This design was run with modified .lib files in place of the original ASAP7 PDK's. Gate delays, capacitances and power were changed (see the excerpt below), so these are not the results of the original ASAP7. The PDK's .lef, .gds and wire RC files are unchanged.

<file path="src/rtl/lz77_enc_ctrl.sv">
// lz77_enc_ctrl: sequencer for one LZ77 encoder core.
// Starts an image on command, holds the core in reset for one cycle, streams
// exactly IMG_LEN characters from a valid/ready source into the core, captures
// the core's one-cycle token strobes into a small FIFO, drains that FIFO to a
// valid/ready sink and reports completion or a sticky error code.
module lz77_enc_ctrl #(
  parameter int IMG_LEN    = 2049,   // chars per image, trailing '$' included
  parameter int FIFO_DEPTH = 4,      // token FIFO entries, power of 2, >= 2
  parameter int WDOG_CYC   = 65535   // max ENC cycles between tokens
) (
  input  logic        clk,
  input  logic        reset,         // synchronous, active-low
  input  logic        start,
  input  logic        src_valid,
  input  logic [7:0]  src_data,
  output logic        src_ready,
  output logic        core_reset,
  output logic [7:0]  core_char,
  input  logic        core_valid,
  input  logic [3:0]  core_offset,
  input  logic [2:0]  core_mlen,
  input  logic [7:0]  core_cnxt,
  input  logic        core_finish,
  output logic        tok_valid,
  output logic [14:0] tok_data,
  input  logic        tok_ready,
  output logic        busy,
  output logic        done,
  output logic [1:0]  err,
  output logic [11:0] tok_cnt
);

  localparam int PTR_W  = $clog2(FIFO_DEPTH);
  localparam int CNT_W  = PTR_W + 1;
  localparam int CHAR_W = $clog2(IMG_LEN + 1);
  localparam int WDOG_W = $clog2(WDOG_CYC + 1);

  localparam logic [CNT_W-1:0]  DEPTH_C     = CNT_W'(FIFO_DEPTH);
  localparam logic [CHAR_W-1:0] LAST_CHAR_C = CHAR_W'(IMG_LEN - 1);
  localparam logic [WDOG_W-1:0] WDOG_LAST_C = WDOG_W'(WDOG_CYC - 1);
  localparam logic [11:0]       TOK_MAX_C   = 12'hfff;

  typedef enum logic [2:0] {
    S_IDLE,
    S_CRST,
    S_LOAD,
    S_ENC,
    S_DRAIN,
    S_DONE,
    S_ERR
  } state_t;

  state_t              state;
  logic [CHAR_W-1:0]   char_cnt;
  logic [WDOG_W-1:0]   wdog;

  // Token FIFO storage and bookkeeping.
  logic [14:0]         mem [FIFO_DEPTH];
  logic [PTR_W-1:0]    wr_ptr;
  logic [PTR_W-1:0]    rd_ptr;
  logic [CNT_W-1:0]    fifo_cnt;

  // Per-cycle decoded events.
  logic                push;
  logic                pop;
  logic                full;
  logic                wr_en;
  logic                overflow;
  logic                wdog_exp;
  logic                load_err;
  logic                start_acc;
  logic                flush;
  logic [14:0]         push_data;
  logic [PTR_W-1:0]    rd_next;
  logic [CNT_W-1:0]    cnt_after_pop;
  logic [CNT_W-1:0]    cnt_next;

  // Character path: the core sees source data only while loading a valid char.
  always_comb begin
    // NOTE: the default comes first so every path assigns core_char and no latch is inferred.
    core_char = 8'h00;
    if (state == S_LOAD && src_valid) begin
      core_char = src_data;
    end
  end

  // Event decode shared by the FSM and the FIFO.
  always_comb begin
    push          = (state == S_ENC) && core_valid;
    pop           = tok_valid && tok_ready;
    full          = (fifo_cnt == DEPTH_C);
    // A push into a full FIFO is still accepted when the head leaves this cycle.
    wr_en         = push && (!full || pop);
    overflow      = push && full && !pop;
    wdog_exp      = (state == S_ENC) && !core_valid && (wdog == WDOG_LAST_C);
    load_err      = (state == S_LOAD) && !src_valid;
    start_acc     = (state == S_IDLE) && start;
    flush         = start_acc || overflow || wdog_exp || load_err || (state == S_ERR);
    push_data     = {core_offset, core_mlen, core_cnxt};
    rd_next       = rd_ptr + PTR_W'(pop);
    cnt_after_pop = fifo_cnt - CNT_W'(pop);
    cnt_next      = cnt_after_pop + CNT_W'(wr_en);
  end

  // Control FSM: state, registered handshakes to core and source, status and counters.
  always_ff @(posedge clk) begin
    if (!reset) begin
      state      <= S_IDLE;
      core_reset <= 1'b1;
      src_ready  <= 1'b0;
      busy       <= 1'b0;
      done       <= 1'b0;
      err        <= 2'b00;
      tok_cnt    <= '0;
      char_cnt   <= '0;
      wdog       <= '0;
    end else begin
      // NOTE: sequential state uses <= so every flop here samples pre-edge values.
      done <= 1'b0;
      case (state)
        S_IDLE: begin
          core_reset <= 1'b1;
          src_ready  <= 1'b0;
          busy       <= 1'b0;
          if (start) begin
            state    <= S_CRST;
            busy     <= 1'b1;
            err      <= 2'b00;
            tok_cnt  <= '0;
            char_cnt <= '0;
            wdog     <= '0;
          end
        end

        S_CRST: begin
          state      <= S_LOAD;
          core_reset <= 1'b0;
          src_ready  <= 1'b1;
        end

        S_LOAD: begin
          if (!src_valid) begin
            // The core cannot stall, so a missing char aborts the image.
            err[0]     <= 1'b1;
            state      <= S_ERR;
            core_reset <= 1'b1;
            src_ready  <= 1'b0;
          end else begin
            char_cnt <= char_cnt + CHAR_W'(1);
            if (char_cnt == LAST_CHAR_C) begin
              state     <= S_ENC;
              src_ready <= 1'b0;
            end
          end
        end

        S_ENC: begin
          if (wr_en && tok_cnt != TOK_MAX_C) begin
            tok_cnt <= tok_cnt + 12'd1;
          end
          wdog <= core_valid ? '0 : wdog + WDOG_W'(1);
          if (overflow) begin
            err[1]     <= 1'b1;
            state      <= S_ERR;
            core_reset <= 1'b1;
          end else if (core_finish) begin
            state <= S_DRAIN;
          end else if (wdog_exp) begin
            err[1]     <= 1'b1;
            state      <= S_ERR;
            core_reset <= 1'b1;
          end
        end

        S_DRAIN: begin
          if (fifo_cnt == '0) begin
            state <= S_DONE;
            done  <= 1'b1;
          end
        end

        S_DONE: begin
          state      <= S_IDLE;
          busy       <= 1'b0;
          core_reset <= 1'b1;
        end

        S_ERR: begin
          state      <= S_IDLE;
          busy       <= 1'b0;
          core_reset <= 1'b1;
        end

        default: begin
          state      <= S_IDLE;
          busy       <= 1'b0;
          core_reset <= 1'b1;
          src_ready  <= 1'b0;
        end
      endcase
    end
  end

  // FIFO pointers, occupancy and the registered head presented to the sink.
  always_ff @(posedge clk) begin
    if (!reset || flush) begin
      wr_ptr    <= '0;
      rd_ptr    <= '0;
      fifo_cnt  <= '0;
      tok_valid <= 1'b0;
      tok_data  <= '0;
    end else begin
      if (wr_en) begin
        wr_ptr <= wr_ptr + PTR_W'(1);
      end
      rd_ptr    <= rd_next;
      fifo_cnt  <= cnt_next;
      tok_valid <= (cnt_next != '0);
      // When the FIFO is otherwise empty the new token becomes the head directly;
      // otherwise the head is the oldest remaining stored entry.
      if (wr_en && cnt_after_pop == '0) begin
        tok_data <= push_data;
      end else begin
        tok_data <= mem[rd_next];
      end
    end
  end

  // FIFO storage write port.
  always_ff @(posedge clk) begin
    // NOTE: the token storage is not reset; fifo_cnt and tok_valid qualify every entry.
    if (wr_en) begin
      mem[wr_ptr] <= push_data;
    end
  end

endmodule

</file>
<file path="config.mk">
export PLATFORM = asap7
export DESIGN_NAME = lz77_enc_ctrl
export DESIGN_NICKNAME = d
export VERILOG_FILES = /design/src/rtl/lz77_enc_ctrl.sv
export SDC_FILE = /design/constraint.sdc
export NUM_CORES = 1
export LEC_CHECK = 0
export ABC_AREA = 1
export BUFFER_PORTS_ARGS = -buffer_cell BUFx2_ASAP7_75t_R
export CORE_ASPECT_RATIO = 0.9
export CORE_MARGIN = 1.2
export CORE_UTILIZATION = 45
export CORNER = TC
export DETAILED_ROUTE_END_ITERATION = 8
export PLACE_DENSITY = 0.64
export SLEW_MARGIN = 20
export SYNTH_ARGS = -nofsm -noshare
export SYNTH_HDL_FRONTEND = slang
export SYNTH_SLANG_ARGS = --single-unit
export TC_NLDM_LIB_FILES = /design/modified/asap7sc7p5t_AO_RVT_TT_nldm_211120.lib /design/modified/asap7sc7p5t_INVBUF_RVT_TT_nldm_220122.lib /design/modified/asap7sc7p5t_OA_RVT_TT_nldm_211120.lib /design/modified/asap7sc7p5t_SIMPLE_RVT_TT_nldm_211120.lib /design/modified/asap7sc7p5t_SEQ_RVT_TT_nldm_220123.lib
</file>
<file path="constraint.sdc">
# times in ps, capacitances in fF
create_clock -name clk -period 447 [get_ports clk]
set_input_delay 89.4 -clock clk [delete_from_list [all_inputs] [get_ports clk]]
set_output_delay 89.4 -clock clk [all_outputs]
set_load 2 [all_outputs]
</file>
<file path="asap7_excerpts/config.mk">
# Some lines of asap7/config.mk
# A value set with ?= is a default, which the design's own settings replace.
export DONT_USE_CELLS          = *x1p*_ASAP7* *xp*_ASAP7*
export DONT_USE_CELLS          += SDF* ICG*
export PLACE_DENSITY ?= 0.60
export MIN_ROUTING_LAYER       ?= M2
export MIN_CLK_ROUTING_LAYER   ?= M4
export MAX_ROUTING_LAYER       ?= M7
</file>
<file path="asap7_excerpts/tech.lef">
# Some lines of asap7/lef/asap7_tech_1x_201209.lef
LAYER M2
  TYPE ROUTING ;
  DIRECTION HORIZONTAL ;
  WIDTH 0.018 ;
  PITCH 0.045 0.036 ;
END M2
LAYER M3
  TYPE ROUTING ;
  DIRECTION VERTICAL ;
  PITCH 0.036 ;
  WIDTH 0.018 ;
END M3
LAYER M4
  TYPE ROUTING ;
  DIRECTION HORIZONTAL ;
  PITCH 0.048 ;
  WIDTH 0.024 ;
END M4
LAYER M5
  TYPE ROUTING ;
  DIRECTION VERTICAL ;
  PITCH 0.048 ;
  WIDTH 0.024 ;
END M5
LAYER M6
  TYPE ROUTING ;
  DIRECTION HORIZONTAL ;
  PITCH 0.064 ;
  WIDTH 0.032 ;
END M6
LAYER M7
  TYPE ROUTING ;
  DIRECTION VERTICAL ;
  PITCH 0.064 ;
  WIDTH 0.032 ;
  TYPE ROUTING ;
  DIRECTION VERTICAL ;
END M7
# Some lines of asap7/lef/asap7sc7p5t_28_R_1x_220121a.lef
SITE asap7sc7p5t
  CLASS CORE ;
  SIZE 0.054 BY 0.270 ;
END asap7sc7p5t
</file>
<file path="asap7_excerpts/setRC.tcl">
# Some lines of asap7/setRC.tcl
# Resistance in kohm and capacitance in fF, per um of wire. Final timing uses extracted values instead.
set_layer_rc -layer M2 -resistance 4.62311E-02 -capacitance 1.84542E-01
set_layer_rc -layer M3 -resistance 3.63251E-02 -capacitance 1.53955E-01
set_layer_rc -layer M4 -resistance 2.03083E-02 -capacitance 1.89434E-01
set_layer_rc -layer M5 -resistance 1.93005E-02 -capacitance 1.71593E-01
set_layer_rc -layer M6 -resistance 1.18619E-02 -capacitance 1.76146E-01
set_layer_rc -layer M7 -resistance 1.25311E-02 -capacitance 1.47030E-01
set_wire_rc -signal -resistance 3.23151E-02 -capacitance 1.73323E-01
set_wire_rc -clock -resistance 5.13971E-02 -capacitance 1.44549E-01
</file>
<file path="asap7_excerpts/modified/cells.lib">
/* modified .lib: these are not the original PDK's values */
/* An excerpt, not the whole library; the values are the modified ones that the flow read. Cells:
   for some kinds of gate, the type with the most instances after synthesis (run 1). It also covers
   part of the worst setup path after synthesis (run 1). Some of that path's arcs have their delay
   table, with only the index points near the path's slews and loads. Further tables are examples,
   with their first few index points only. All files have the units and conditions of the first.
   Other cells, attributes and tables are omitted. */
/* /design/modified/asap7sc7p5t_AO_RVT_TT_nldm_211120.lib (modified) */
library (asap7sc7p5t_AO_RVT_TT_nldm_211120) {
  delay_model : table_lookup;
  capacitive_load_unit (1,ff);
  leakage_power_unit : "1pW";
  time_unit : "1ps";
  voltage_unit : "1V";
  nom_voltage : 0.7;
  lu_table_template (delay_template_7x7_x1) {
    variable_1 : input_net_transition;
    variable_2 : total_output_net_capacitance;
  }
  cell (AO21x1_ASAP7_75t_R) {
    area : 0.08748;
    leakage_power () {
      value : 90.9998;
    }
    pin (Y) {
      direction : output;
      function : "(A1 * A2) + (B)";
      max_capacitance : 46.08;
      timing () {
        related_pin : "A1";
        timing_sense : positive_unate;
        timing_type : combinational;
        cell_rise (delay_template_7x7_x1) {
          index_1 ("5, 10, 20");
          index_2 ("0.72, 1.44, 2.88");
          values ( \
            "13.2945, 15.9039, 20.6454", \
            "14.1779, 16.786, 21.5232", \
            "15.8006, 18.4114, 23.1582" \
          );
        }
      }
    }
    pin (A1) {
      direction : input;
      capacitance : 0.767314;
    }
    pin (A2) {
      direction : input;
      capacitance : 0.786628;
    }
    pin (B) {
      direction : input;
      capacitance : 0.787617;
    }
  }
}
/* /design/modified/asap7sc7p5t_INVBUF_RVT_TT_nldm_220122.lib (modified) */
library (asap7sc7p5t_INVBUF_RVT_TT_nldm_211120) {
  lu_table_template (delay_template_7x7_x1) {
    variable_1 : input_net_transition;
    variable_2 : total_output_net_capacitance;
  }
  cell (BUFx2_ASAP7_75t_R) {
    area : 0.0729;
    leakage_power () {
      value : 90.0412;
    }
    pin (Y) {
      direction : output;
      function : "A";
      max_capacitance : 92.16;
    }
    pin (A) {
      direction : input;
      capacitance : 0.512908;
    }
  }
  cell (BUFx3_ASAP7_75t_R) {
    area : 0.08748;
    pin (Y) {
      direction : output;
      function : "A";
      max_capacitance : 92.16;
      timing () {
        related_pin : "A";
        timing_sense : positive_unate;
        timing_type : combinational;
        cell_rise (delay_template_7x7_x1) {
          index_1 ("20, 40");
          index_2 ("5.76, 11.52");
          values ( \
            "24.2649, 31.2851", \
            "29.0966, 36.2052" \
          );
        }
      }
    }
    pin (A) {
      direction : input;
      capacitance : 0.604406;
    }
  }
  cell (INVx1_ASAP7_75t_R) {
    area : 0.04374;
    leakage_power () {
      value : 53.2052;
    }
    pin (Y) {
      direction : output;
      function : "!A";
      max_capacitance : 46.08;
    }
    pin (A) {
      direction : input;
      capacitance : 0.694319;
    }
  }
  cell (INVx2_ASAP7_75t_R) {
    area : 0.05832;
    pin (Y) {
      direction : output;
      function : "!A";
      max_capacitance : 92.16;
      timing () {
        related_pin : "A";
        timing_sense : negative_unate;
        timing_type : combinational;
        cell_rise (delay_template_7x7_x1) {
          index_1 ("5, 10");
          index_2 ("1.44, 2.88, 5.76");
          values ( \
            "6.94801, 10.0738, 16.269", \
            "8.8589, 11.9705, 18.1267" \
          );
        }
      }
    }
    pin (A) {
      direction : input;
      capacitance : 1.33595;
    }
  }
}
/* /design/modified/asap7sc7p5t_OA_RVT_TT_nldm_211120.lib (modified) */
library (asap7sc7p5t_OA_RVT_TT_nldm_211120) {
  lu_table_template (delay_template_7x7_x1) {
    variable_1 : input_net_transition;
    variable_2 : total_output_net_capacitance;
  }
  cell (OA21x2_ASAP7_75t_R) {
    area : 0.10206;
    leakage_power () {
      value : 231.169;
    }
    pin (Y) {
      direction : output;
      function : "(A1 * B) + (A2 * B)";
      max_capacitance : 92.16;
      timing () {
        related_pin : "A2";
        timing_sense : positive_unate;
        timing_type : combinational;
        cell_rise (delay_template_7x7_x1) {
          index_1 ("10, 20, 40");
          index_2 ("1.44, 2.88");
          values ( \
            "21.7393, 25.3764", \
            "24.8307, 28.501", \
            "30.1533, 33.8739" \
          );
        }
      }
    }
    pin (A1) {
      direction : input;
      capacitance : 0.621246;
    }
    pin (A2) {
      direction : input;
      capacitance : 0.655078;
    }
    pin (B) {
      direction : input;
      capacitance : 0.641372;
    }
  }
}
/* /design/modified/asap7sc7p5t_SIMPLE_RVT_TT_nldm_211120.lib (modified) */
library (asap7sc7p5t_SIMPLE_RVT_TT_nldm_211120) {
  lu_table_template (delay_template_7x7_x1) {
    variable_1 : input_net_transition;
    variable_2 : total_output_net_capacitance;
  }
  power_lut_template (power_template_7x7_x1) {
    variable_1 : input_transition_time;
    variable_2 : total_output_net_capacitance;
  }
  cell (AND2x2_ASAP7_75t_R) {
    area : 0.08748;
    leakage_power () {
      value : 137.803;
    }
    pin (Y) {
      direction : output;
      function : "(A * B)";
      max_capacitance : 92.16;
      timing () {
        related_pin : "A";
        timing_sense : positive_unate;
        timing_type : combinational;
        cell_rise (delay_template_7x7_x1) {
          index_1 ("5, 10");
          index_2 ("1.44, 2.88, 5.76");
          values ( \
            "26.6854, 31.6061, 40.1555", \
            "28.3488, 33.2547, 41.837" \
          );
        }
      }
    }
    pin (A) {
      direction : input;
      capacitance : 0.560658;
    }
    pin (B) {
      direction : input;
      capacitance : 0.610534;
    }
  }
  cell (NAND2x1_ASAP7_75t_R) {
    area : 0.08748;
    leakage_power () {
      value : 78.4625;
    }
    pin (Y) {
      direction : output;
      function : "(!A) + (!B)";
      max_capacitance : 46.08;
      internal_power () {
        related_pin : "B";
        rise_power (power_template_7x7_x1) {
          index_1 ("5, 10, 20");
          index_2 ("0.72, 1.44, 2.88");
          values ( \
            "0.321866, 0.334669, 0.345039", \
            "0.309203, 0.319235, 0.330838", \
            "0.296677, 0.30431, 0.315871" \
          );
        }
      }
    }
    pin (A) {
      direction : input;
      capacitance : 1.01989;
    }
    pin (B) {
      direction : input;
      capacitance : 1.02004;
    }
  }
  cell (NAND2x2_ASAP7_75t_R) {
    area : 0.1458;
    pin (Y) {
      direction : output;
      function : "(!A) + (!B)";
      max_capacitance : 92.16;
      timing () {
        related_pin : "B";
        timing_sense : negative_unate;
        timing_type : combinational;
        cell_rise (delay_template_7x7_x1) {
          index_1 ("20, 40, 80");
          index_2 ("11.52, 23.04");
          values ( \
            "36.7525, 61.3959", \
            "44.9526, 69.3729", \
            "59.923, 85.4677" \
          );
        }
      }
    }
    pin (A) {
      direction : input;
      capacitance : 1.97971;
    }
    pin (B) {
      direction : input;
      capacitance : 2.10071;
    }
  }
  cell (NOR2x1_ASAP7_75t_R) {
    area : 0.08748;
    leakage_power () {
      value : 59.0852;
    }
    pin (Y) {
      direction : output;
      function : "(!A * !B)";
      max_capacitance : 46.08;
      timing () {
        related_pin : "B";
        timing_sense : negative_unate;
        timing_type : combinational;
        cell_fall (delay_template_7x7_x1) {
          index_1 ("5, 10, 20, 40, 80, 160");
          index_2 ("2.88, 5.76");
          values ( \
            "12.0588, 19.743", \
            "13.4847, 21.1385", \
            "16.2909, 24.0252", \
            "21.4875, 29.8429", \
            "28.7856, 39.9361", \
            "38.7792, 54.1942" \
          );
        }
      }
      internal_power () {
        related_pin : "B";
        rise_power (power_template_7x7_x1) {
          index_1 ("5, 10");
          index_2 ("0.72, 1.44, 2.88");
          values ( \
            "0.257732, 0.262783, 0.266412", \
            "0.24956, 0.257333, 0.259489" \
          );
        }
      }
    }
    pin (A) {
      direction : input;
      capacitance : 1.31178;
    }
    pin (B) {
      direction : input;
      capacitance : 1.33251;
    }
  }
  cell (OR3x1_ASAP7_75t_R) {
    area : 0.08748;
    leakage_power () {
      value : 79.0292;
    }
    pin (Y) {
      direction : output;
      function : "(A) + (B) + (C)";
      max_capacitance : 46.08;
      timing () {
        related_pin : "A";
        timing_sense : positive_unate;
        timing_type : combinational;
        cell_fall (delay_template_7x7_x1) {
          index_1 ("20, 40, 80");
          index_2 ("1.44, 2.88, 5.76");
          values ( \
            "27.924, 32.8916, 41.5513", \
            "32.5888, 37.6101, 46.2464", \
            "39.5233, 44.6866, 53.6457" \
          );
        }
      }
    }
    pin (A) {
      direction : input;
      capacitance : 0.839943;
    }
    pin (B) {
      direction : input;
      capacitance : 0.785348;
    }
    pin (C) {
      direction : input;
      capacitance : 0.785754;
    }
  }
  cell (XOR2x2_ASAP7_75t_R) {
    area : 0.16038;
    leakage_power () {
      value : 291.94;
    }
    pin (Y) {
      direction : output;
      function : "(A * !B) + (!A * B)";
      max_capacitance : 92.16;
      timing () {
        related_pin : "A";
        timing_sense : positive_unate;
        timing_type : combinational;
        when : "!B";
        cell_rise (delay_template_7x7_x1) {
          index_1 ("5, 10");
          index_2 ("1.44, 2.88, 5.76");
          values ( \
            "16.798, 19.6469, 24.5294", \
            "17.6777, 20.5247, 25.4071" \
          );
        }
      }
    }
    pin (A) {
      direction : input;
      capacitance : 1.2063;
    }
    pin (B) {
      direction : input;
      capacitance : 1.27336;
    }
  }
}
/* /design/modified/asap7sc7p5t_SEQ_RVT_TT_nldm_220123.lib (modified) */
library (asap7sc7p5t_SEQ_RVT_TT_nldm_220123) {
  lu_table_template (delay_template_7x7) {
    variable_1 : input_net_transition;
    variable_2 : total_output_net_capacitance;
  }
  power_lut_template (passive_power_template_7x1) {
    variable_1 : input_transition_time;
  }
  cell (DFFHQNx1_ASAP7_75t_R) {
    area : 0.2916;
    leakage_power () {
      value : 305.55;
    }
    pin (QN) {
      direction : output;
      function : "IQN";
      max_capacitance : 46.08;
      timing () {
        related_pin : "CLK";
        timing_sense : non_unate;
        timing_type : rising_edge;
        cell_rise (delay_template_7x7) {
          index_1 ("5, 10, 20");
          index_2 ("0.72, 1.44");
          values ( \
            "53.9184, 59.5223", \
            "55.903, 61.5132", \
            "59.65, 65.2618" \
          );
        }
      }
    }
    pin (CLK) {
      direction : input;
      capacitance : 0.574431;
      internal_power () {
        when : "(!D * !QN)";
        fall_power (passive_power_template_7x1) {
          index_1 ("5, 10, 20");
          values ( \
            "1.03864, 1.03243, 1.02176" \
          );
        }
      }
    }
    pin (D) {
      direction : input;
      capacitance : 0.676175;
    }
    ff (IQN,IQNN) {
      clocked_on : "CLK";
      next_state : "!D";
    }
  }
}
</file>
The following results are with the modified .lib, not the original.
* Yosys cells after proc, flatten, opt, wreduce, memory -nomap -nowiden
Memories as Yosys holds them, arrays and structs flattened.
Cells that the tools add are included.
** Word-level totals
- Bits of input ports :: 30
- Register bits after elaboration :: 72
- Word-level logic and storage cells :: 118
- Memories :: 1
- Bits in writable memories :: 60
** Memory list
- mem :: depth 4, bits a word 15, rd ports 1, clocked after Yosys merged registers in 0, wr ports 1, line 58 : logic [14:0] mem [FIFO_DEPTH];
** Cells by class
- Equal/unequal tests :: 19
- Multiplexer cells :: 34
- Bitwise gates (word level) :: 2
- Reduce and logical (&&, ||, !) cells :: 40
- $add $sub $neg :: 7
** Operator list (count)
- case mux 12 bit (2 select lines) :: 2
- two-way mux 12 bit :: 3
- two-way mux 16 bit :: 2
- case mux 16 bit (2 select lines) :: 1
- adder 12 x 1 -> 12 bit, second input constant :: 2
- two-way mux 3 bit :: 7
- adder 16 x 1 -> 16 bit, second input constant :: 1
- equality test 16 bit, second input constant :: 1
- two-way mux 15 bit :: 1
- case mux 3 bit (5 select lines) :: 1
- equality test 12 bit, second input constant :: 1
- equality test 3 bit, second input constant :: 4
- logical AND 1 bit :: 12
- inequality test 12 bit, second input constant :: 1
- AND reduction 4 bit :: 3
- two-way mux 1 bit :: 10
- zero test 3 bit :: 3
- AND reduction 3 bit :: 3
- two-way mux 8 bit :: 1
- inequality test 2 bit, second input constant :: 4
- OR reduction 4 bit :: 2
- equality test 3 x 2 -> 1 bit, second input constant :: 2
- logical OR 1 bit :: 6
- inequality test 3 bit, second input constant :: 2
- other kinds (17) :: 27

* Longest topological paths before layout
Gate-level depths: netlist (run 1).
- Word-level depth :: 9
- Depth in mapped cells :: 11
- Gate-level depth less buffers :: 10

* Worst setup path after synthesis (run 1)
No wires, ideal clock.
- Path type :: input to register
- From :: in tok_ready
- To :: mem mem[0][10]
- Buffers on the path :: 2
- Data arrival time :: 324.5 ps
- Path slack :: 101.5 ps
- Stages on the path :: 9
- Cells stage by stage :: INVx2 NOR2x1 OR3x1 NAND2x2 NOR2x1 NAND2x1 BUFx3 BUFx4f OA21x2
** On the way
- Longest elaborated chain between the ends :: 5
** Ends and longest elaborated chain
- start, declared :: line 26 : input logic tok_ready,
- logical AND 1 bit :: line 90 : pop = tok_valid && tok_ready;
- logical OR 1 bit :: line 93 : wr_en = push && (!full || pop);
- logical AND 1 bit :: line 93
- two-way mux 1 bit :: line 232 : if (wr_en) begin
- two-way mux 1 bit (not written as such) :: line 233 : mem[wr_ptr] <= push_data;
- end, declared :: line 58
Every way passes these cells.

* Worst setup path after layout (run 1)
- From :: reg state[1]
- To :: out core_char[7]
** On the way
- Longest elaborated chain between the ends :: 3
** Ends and longest elaborated chain
- start, declared :: line 53 : state_t state;
- start signal, assigned :: line 108 : state <= S_IDLE;
- start signal, assigned :: line 126 : state <= S_CRST;
- start signal, assigned :: line 136 : state <= S_LOAD;
- equality test 3 x 2 -> 1 bit :: line 82 : if (state == S_LOAD && src_valid) begin
- logical AND 1 bit :: line 82
- two-way mux 8 bit :: line 82
- end, declared :: line 18 : output logic [7:0] core_char,
Every way passes these cells.

* Cells and area after synthesis (run 1), for the excerpt's cell types
** Cells by type
- NOR2x1 :: count 152, area of all instances 13.297 um^2
- DFFHQNx1 :: count 132, area of all instances 38.491 um^2
- INVx1 :: count 126, area of all instances 5.511 um^2
- NAND2x1 :: count 98, area of all instances 8.573 um^2
- AO21x1 :: count 74, area of all instances 6.474 um^2
- OA21x2 :: count 54, area of all instances 5.511 um^2
- BUFx2 :: count 33, area of all instances 2.406 um^2
- AND2x2 :: count 15, area of all instances 1.312 um^2
- OR3x1 :: count 13, area of all instances 1.137 um^2
- XOR2x2 :: count 9, area of all instances 1.443 um^2
- BUFx3 :: count 7, area of all instances 0.612 um^2
- NAND2x2 :: count 4, area of all instances 0.583 um^2
- INVx2 :: count 2, area of all instances 0.117 um^2
- types not in the excerpt (18) :: count 132, area of all instances 17.321 um^2
- total :: count 851, area of all instances 102.789 um^2

* Cell delays on the worst setup path before layout (run 1)
No wires, ideal clock.
** Launch
- Path type :: input to register
- Input arrival :: 89.4 ps
** Arc by arc
- INVx2 :: arc A -> Y, edges fall -> rise, input transition 0.0 ps, fanout 2, output load 2.10 fF, cell delay 6.5 ps, output arrival 95.9 ps
- NOR2x1 :: arc B -> Y, edges rise -> fall, input transition 10.7 ps, fanout 5, output load 5.03 fF, cell delay 19.4 ps, output arrival 115.3 ps
- OR3x1 :: arc A -> Y, edges fall -> fall, input transition 35.8 ps, fanout 3, output load 4.50 fF, cell delay 41.5 ps, output arrival 156.7 ps
- NAND2x2 :: arc B -> Y, edges fall -> rise, input transition 31.0 ps, fanout 9, output load 11.65 fF, cell delay 41.5 ps, output arrival 198.3 ps
- NOR2x1 :: arc B -> Y, edges rise -> fall, input transition 62.9 ps, fanout 4, output load 3.42 fF, cell delay 27.5 ps, output arrival 225.8 ps
- NAND2x1 :: arc B -> Y, edges fall -> rise, input transition 30.4 ps, fanout 2, output load 1.12 fF, cell delay 19.2 ps, output arrival 245.0 ps
- BUFx3 :: arc A -> Y, edges rise -> rise, input transition 27.8 ps, fanout 10, output load 10.13 fF, cell delay 31.5 ps, output arrival 276.5 ps
- BUFx4f :: arc A -> Y, edges rise -> rise, input transition 30.4 ps, fanout 10, output load 6.95 fF, cell delay 25.8 ps, output arrival 302.3 ps
- OA21x2 :: arc A2 -> Y, edges rise -> rise, input transition 17.7 ps, fanout 1, output load 0.68 fF, cell delay 22.2 ps, output arrival 324.5 ps
** End of the path
- Data arrival time :: 324.5 ps
- Data required time :: 426.0 ps
- Path slack :: 101.5 ps

The following results are with the modified .lib, not the original.
==> flow_summary.ini, run 1 <==
[status]
status = finished, final reports clean

[sta]
rsz0062_at_grt = false
period_share_pct = 92.5
tightestPinTransition_ps = 171
fin_crit_ps = 413
finalSetupViolCount = 0
tns_ps = 0
fmax_mhz = 2420
finClkSkew_ps = 6.26
whs_ps = 39.6
slew_headroom_pct = 46.5
drv_slew = 0
hold_viol = 0

[drt]
first_iter_violations = 107
vias = 6670
wl_m4_um = 120
route.m3.wl_um = 773
drt-pass1-iter-count = 4
wl_mm = 1.77
ant_nets = 0
drc_errors = 0
highest_layer = M5
wl_per_cell_um = 1.72
route.layer.m2.wl_um = 824
viasPerCell = 6.47

[setup_path]
regToRegStartpoint = state[0]
reg2reg_to = tok_data[0]
path_class = flip-flop to output pin
crit_path_end_kind = output pin
crit_arrival_ps = 324
r2r_setup_slack_ps = 66
reg2reg_depth = 8
cp_data_required_time_ps = 358
start_kind = flip-flop
crit_fanout = 10

[synthesis]
synth_xor_area_share_pct = 1.72
synth_fa_ha_area_share_pct = 0
synth_warnings = 1
synth_top_area_cell = DFFHQNx1
synth.top_cell.area_share_pct = 37.4
synthTopCellsByArea = DFFHQNx1 (37%), NOR2x1 (13%), NAND2x1 (8.3%)
yosys.area_share.simple_pct = 27.5
syn-num-nets = 881
ys.flop_type = DFFHQNx1
synth_cells = 851
ys_types = 31
synth_compound_area_share_pct = 24.3
asyncSetResetFlopFracSynth_pct = 0
yosysSeqAreaShare_pct = 37.4
synth_comb_area_leader = simple AND/OR/NAND/NOR gates
syn-cell-area_um2 = 103
syn_avg_cell_area_um2 = 0.121
synth-seq-cells = 132

[cells_and_area]
drive_gt1_share_pct = 23.1
final_cell_area_um2 = 115
nNetsFinal = 944
synthToLayoutAreaGrowth_pct = 11.5
antennaDiodeCount = 0

[clocking]
htree_levels = 4
cts_hold_buf = 0
post_cts_resized = 0
root_buffer = BUFx4
cts_tree = done
cts.clk_slew.worst_paths_ps = 16
clock-sinks = 132
cts_setup_buffers = 0
cts_buffer_depth = 2
cts_buffers = 17
clock_latency_ps = 75

[placement]
io_buffers = 71
gp_congestion = 0.549
hpwl_mm = 1.25
placed_cell_area_um2 = 109

[die]
dieWidth_um = 18.3
start_util_pct = 46.1
num_rows = 52
core_area_um2 = 223
dieHeight_um = 16.7
dieArea_um2 = 307
io_pins = 72

[global_route]
grt_max_degree = 46
grt_pass1_vias = 6153
grt_pass1_wl_mm = 2.91
grt_usage_pct = 7.21
overflow = 0

[job]
maxCapViolations = 0

[worst_hold_path]
hp-start = core_cnxt[2]
whs_endpoint = mem[0][2]
holdPathStages = 2
hold_class = input port to flip-flop

[pwr]
power.density_nw_per_um2 = 14100
ir_drop_mv = 5.03
p_leak_nw = 102
==> placed cells by master (no fill, tap or decap), drive strengths merged <==
cell type | synthesis | layout
OR3 | 13 | 13
AND5 | 1 | 1
AOI21 | 49 | 49
AND3 | 2 | 2
OAI21 | 25 | 25
NAND2 | 102 | 102
CKINVDC | 0 | 1
OA21 | 54 | 54
OR4 | 8 | 8
OR2 | 2 | 2
NOR2 | 153 | 153
AOI22 | 1 | 1
XNOR2 | 2 | 2
AOI211 | 19 | 19
AO31 | 1 | 1
AND2 | 15 | 15
XOR2 | 9 | 9
BUF | 43 | 107
INV | 130 | 141
AO21 | 74 | 74
AOI221 | 2 | 2
DFFHQN | 132 | 132
NOR3 | 7 | 7
OA211 | 2 | 2
NAND3 | 5 | 5
==> report_power, final <==
group,switching (mW),total [mW],internal [mW]
Clock,0.177,0.376,0.199
Sequential,0.0348,0.820,0.785
Combinational,0.209,0.415,0.206
==> logic make-up after synthesis <==
logic type             Yosys count
XOR/XNOR                        11
AO/OA/AOI/OAI                  227
AND/OR/NAND/NOR                308
flip-flops                     132
buffers and inverters          173
==> registers in the layout (all words and copies together) (netlist names) <==
register,count
mem,60
wdog,16
tok_data,15
char_cnt,12
tok_cnt,12
fifo_cnt,3
state,3
err,2
rd_ptr,2
wr_ptr,2
busy,1
core_reset,1
done,1
src_ready,1
tok_valid,1
==> critical path, stage by stage (launching register included) <==
cell	delay, ps
DFFHQNx1	82
INVx1	36
NAND2x1	36
NOR2x1	18
BUFx3	26
AND2x2	31
BUFx2	19
==> per-stage QoR <==
step,util (%),std cells,power [mW],setup slack (ps)
floorplan,-,851,1.20,102
global placement,49.0,999,1.26,54.4
detailed placement,49.0,999,1.26,52.0
CTS,51.4,1031,1.62,31.1
global route,51.4,1031,1.65,18.7
finish,51.4,1031,1.61,33.6
==> worst max-delay path by stage <==
stage	startpoint	to	slack, ps	cells after the start
final	state[1]	core_char[7]	34	6
after detailed placement	tok_ready	mem[0][8]	52	9
after global routing	state[1]	core_char[7]	19	6
after floorplan	tok_ready	mem[0][10]	102	9
after global placement	tok_ready	mem[0][8]	54	9
after CTS	state[1]	core_char[4]	31	6
==> layout make-up <==
class,instances,area [um^2]
multi-input cells,546,55.0
clock inverters,12,1.40
fillers,1229,108
flip-flops and latches,132,38.5
repair buffers,87,6.87
inverters,130,5.82
clock buffers,20,3.98
well taps,104,3.03
==> per-layer routing <==
metal | global-route usage (%) | vias to the layer above
M7 | 0 | -
M6 | 0 | 0
M5 | 2.03 | 0
M4 | 2.28 | 61
M3 | 12.8 | 256
M2 | 18.3 | 3536
M1 | - | 2817
==> synthesized netlist by cell type, types with 2 or more instances <==
cell type  instances
OA21x2            54
XNOR2x2            2
OAI21x1           25
INVx1            126
AOI221x1           2
NAND2x1           98
NAND2x2            4
BUFx3              7
INVx2              2
AO21x1            74
OR2x2              2
DFFHQNx1         132
OR3x1             13
AND2x2            15
AOI21x1           49
XOR2x2             9
OR4x1              8
AND3x1             2
BUFx4f             2
NOR2x1           152
BUFx2             33
INVx4              2
NOR3x1             7
NAND3x1            5
OA211x2            2
AOI211x1          19
No activity file was read; power rests on OpenSTA's default activity.
==> inputs of run 2 (changes only) <==
- CORE_UTILIZATION: 45 -> 40
- PLACE_DENSITY: 0.64 -> 0.58
The following results are with the modified .lib, not the original.
==> run 2 against run 1 <==
Compared with the run above:
- die area up 11%
- first-iteration DRC count down 16%
- setup slack about the same
- non-clock buffer count unchanged
- critical endpoint is now core_char[3]
- highest routed layer unchanged
==> flow_summary.ini, run 2 (same netlist as run 1, synthesis figures left out) <==
[status]
status = finished, final reports clean

[pwr]
ir_drop_mv = 3.40
p_leak_nw = 102
power.density_nw_per_um2 = 14000

[drt]
drt-pass1-iter-count = 4
first_iter_violations = 90
vias = 6626
wl_mm = 1.85
wl_per_cell_um = 1.78
drc_errors = 0
viasPerCell = 6.39
ant_nets = 0

[global_route]
grt_pass1_wl_mm = 3.01
grt_usage_pct = 6.88
grt_max_degree = 46
overflow = 0
grt_pass1_vias = 6251

[cells_and_area]
drive_gt1_share_pct = 23.1
largest_register = mem
fin_util_pct = 46.0
antennaDiodeCount = 0
synthToLayoutAreaGrowth_pct = 12.0
final_cell_area_um2 = 115
layout.cells.most_common = NOR2x1
top_regs = mem: 60 flops, wdog: 16 flops, tok_data: 15 flops
final_cell_mix = NOR2x1 (152), DFFHQNx1 (132), INVx1 (125)
nNetsFinal = 944
largest_reg_flops = 60

[die]
dieWidth_um = 19.3
num_rows = 55
start_util_pct = 41.1
dieHeight_um = 17.6
core_area_um2 = 250
io_pins = 72
dieArea_um2 = 340

[placement]
hpwl_mm = 1.32
placed_cell_area_um2 = 109
io_buffers = 71
gp_congestion = 0.536

[sta]
period_share_pct = 92.5
hold_viol = 0
rsz0062_at_grt = false
fmax_mhz = 2420
finClkSkew_ps = 5.58
slew_headroom_pct = 57.4
tightestPinTransition_ps = 136
finalSetupViolCount = 0
drv_slew = 0
fin_crit_ps = 413
tns_ps = 0

[clocking]
cts_hold_buf = 0
cts_tree = done
clock-sinks = 132
cts_setup_buffers = 0
cts_buffer_depth = 2
post_cts_resized = 0
root_buffer = BUFx4
cts_buffers = 17
cts.clk_slew.worst_paths_ps = 19
htree_levels = 4
clock_latency_ps = 76

[setup_path]
start_kind = flip-flop
crit_buf_inv = 3
path_class = flip-flop to output pin
cpPeakStageDelay_ps = 82
crit_family = simple AND/OR/NAND/NOR gates
cp_slowest_cell = DFFHQNx1
crit_arrival_ps = 324
crit_chain = INVx1 -> NAND2x1 -> NOR2x1 -> BUFx3 -> AND2x2 -> BUFx2
cp_data_required_time_ps = 358
crit_path_end_kind = output pin
crit_fanout = 10

[job]
maxCapViolations = 0

[worst_hold_path]
hold_class = input port to flip-flop
run 2: worst paths after layout:
kind / startpoint / to / slack (ps) / depth (start not counted)
setup / recovery: state[1] / core_char[3] / 34 / 6
hold / removal: core_offset[1] / mem[1][12] / 38 / 2
setup reg to reg: state[0] / tok_data[14] / 69 / 8
hold reg to reg: wdog[6] / wdog[6] / 65 / 1
run 2: layer usage:
metal | up-vias | global-route usage [%] | wire, um
M1 | 2817 | - | -
M2 | 3549 | 16.8 | 864
M3 | 189 | 12.8 | 828
M4 | 71 | 1.90 | 90
M5 | 0 | 2.21 | 64
M6 | 0 | 0 | 0
M7 | - | 0 | 0
run 2: stage by stage:
step                      worst slack [ps]  cells  hold slack (ps)  total power, mW
after global placement                59.1   1005             67.0             1.26
after floorplan                        102    851             64.2             1.20
after CTS                             32.3   1037             36.4             1.62
after global routing                  19.6   1037             33.1             1.65
final                                 33.6   1037             37.6             1.61
after detailed placement              54.3   1005             66.3             1.26
run 2: area by class of cell:
type | count | area, um^2
fillers | 1352 | 135
inverters | 130 | 5.82
multi-input cells | 546 | 55.0
clock inverters | 15 | 2.35
clock buffers | 17 | 3.37
repair buffers | 87 | 6.87
flip-flops and latches | 132 | 38.5
well taps | 110 | 3.21
run 2: power breakdown:
group / total [mW] / internal (mW) / switching, mW
clock network: 0.380 / 0.180 / 0.201
logic: 0.415 / 0.205 / 0.209
registers: 0.819 / 0.784 / 0.0352
run 2: worst reg2reg max path: cells and delay by family (launching register included):
family	cells	stage delay, ps
AND/OR/NAND/NOR	3	98
AO/OA/AOI/OAI	3	101
flip-flops	1	90
buffers and inverters	2	72
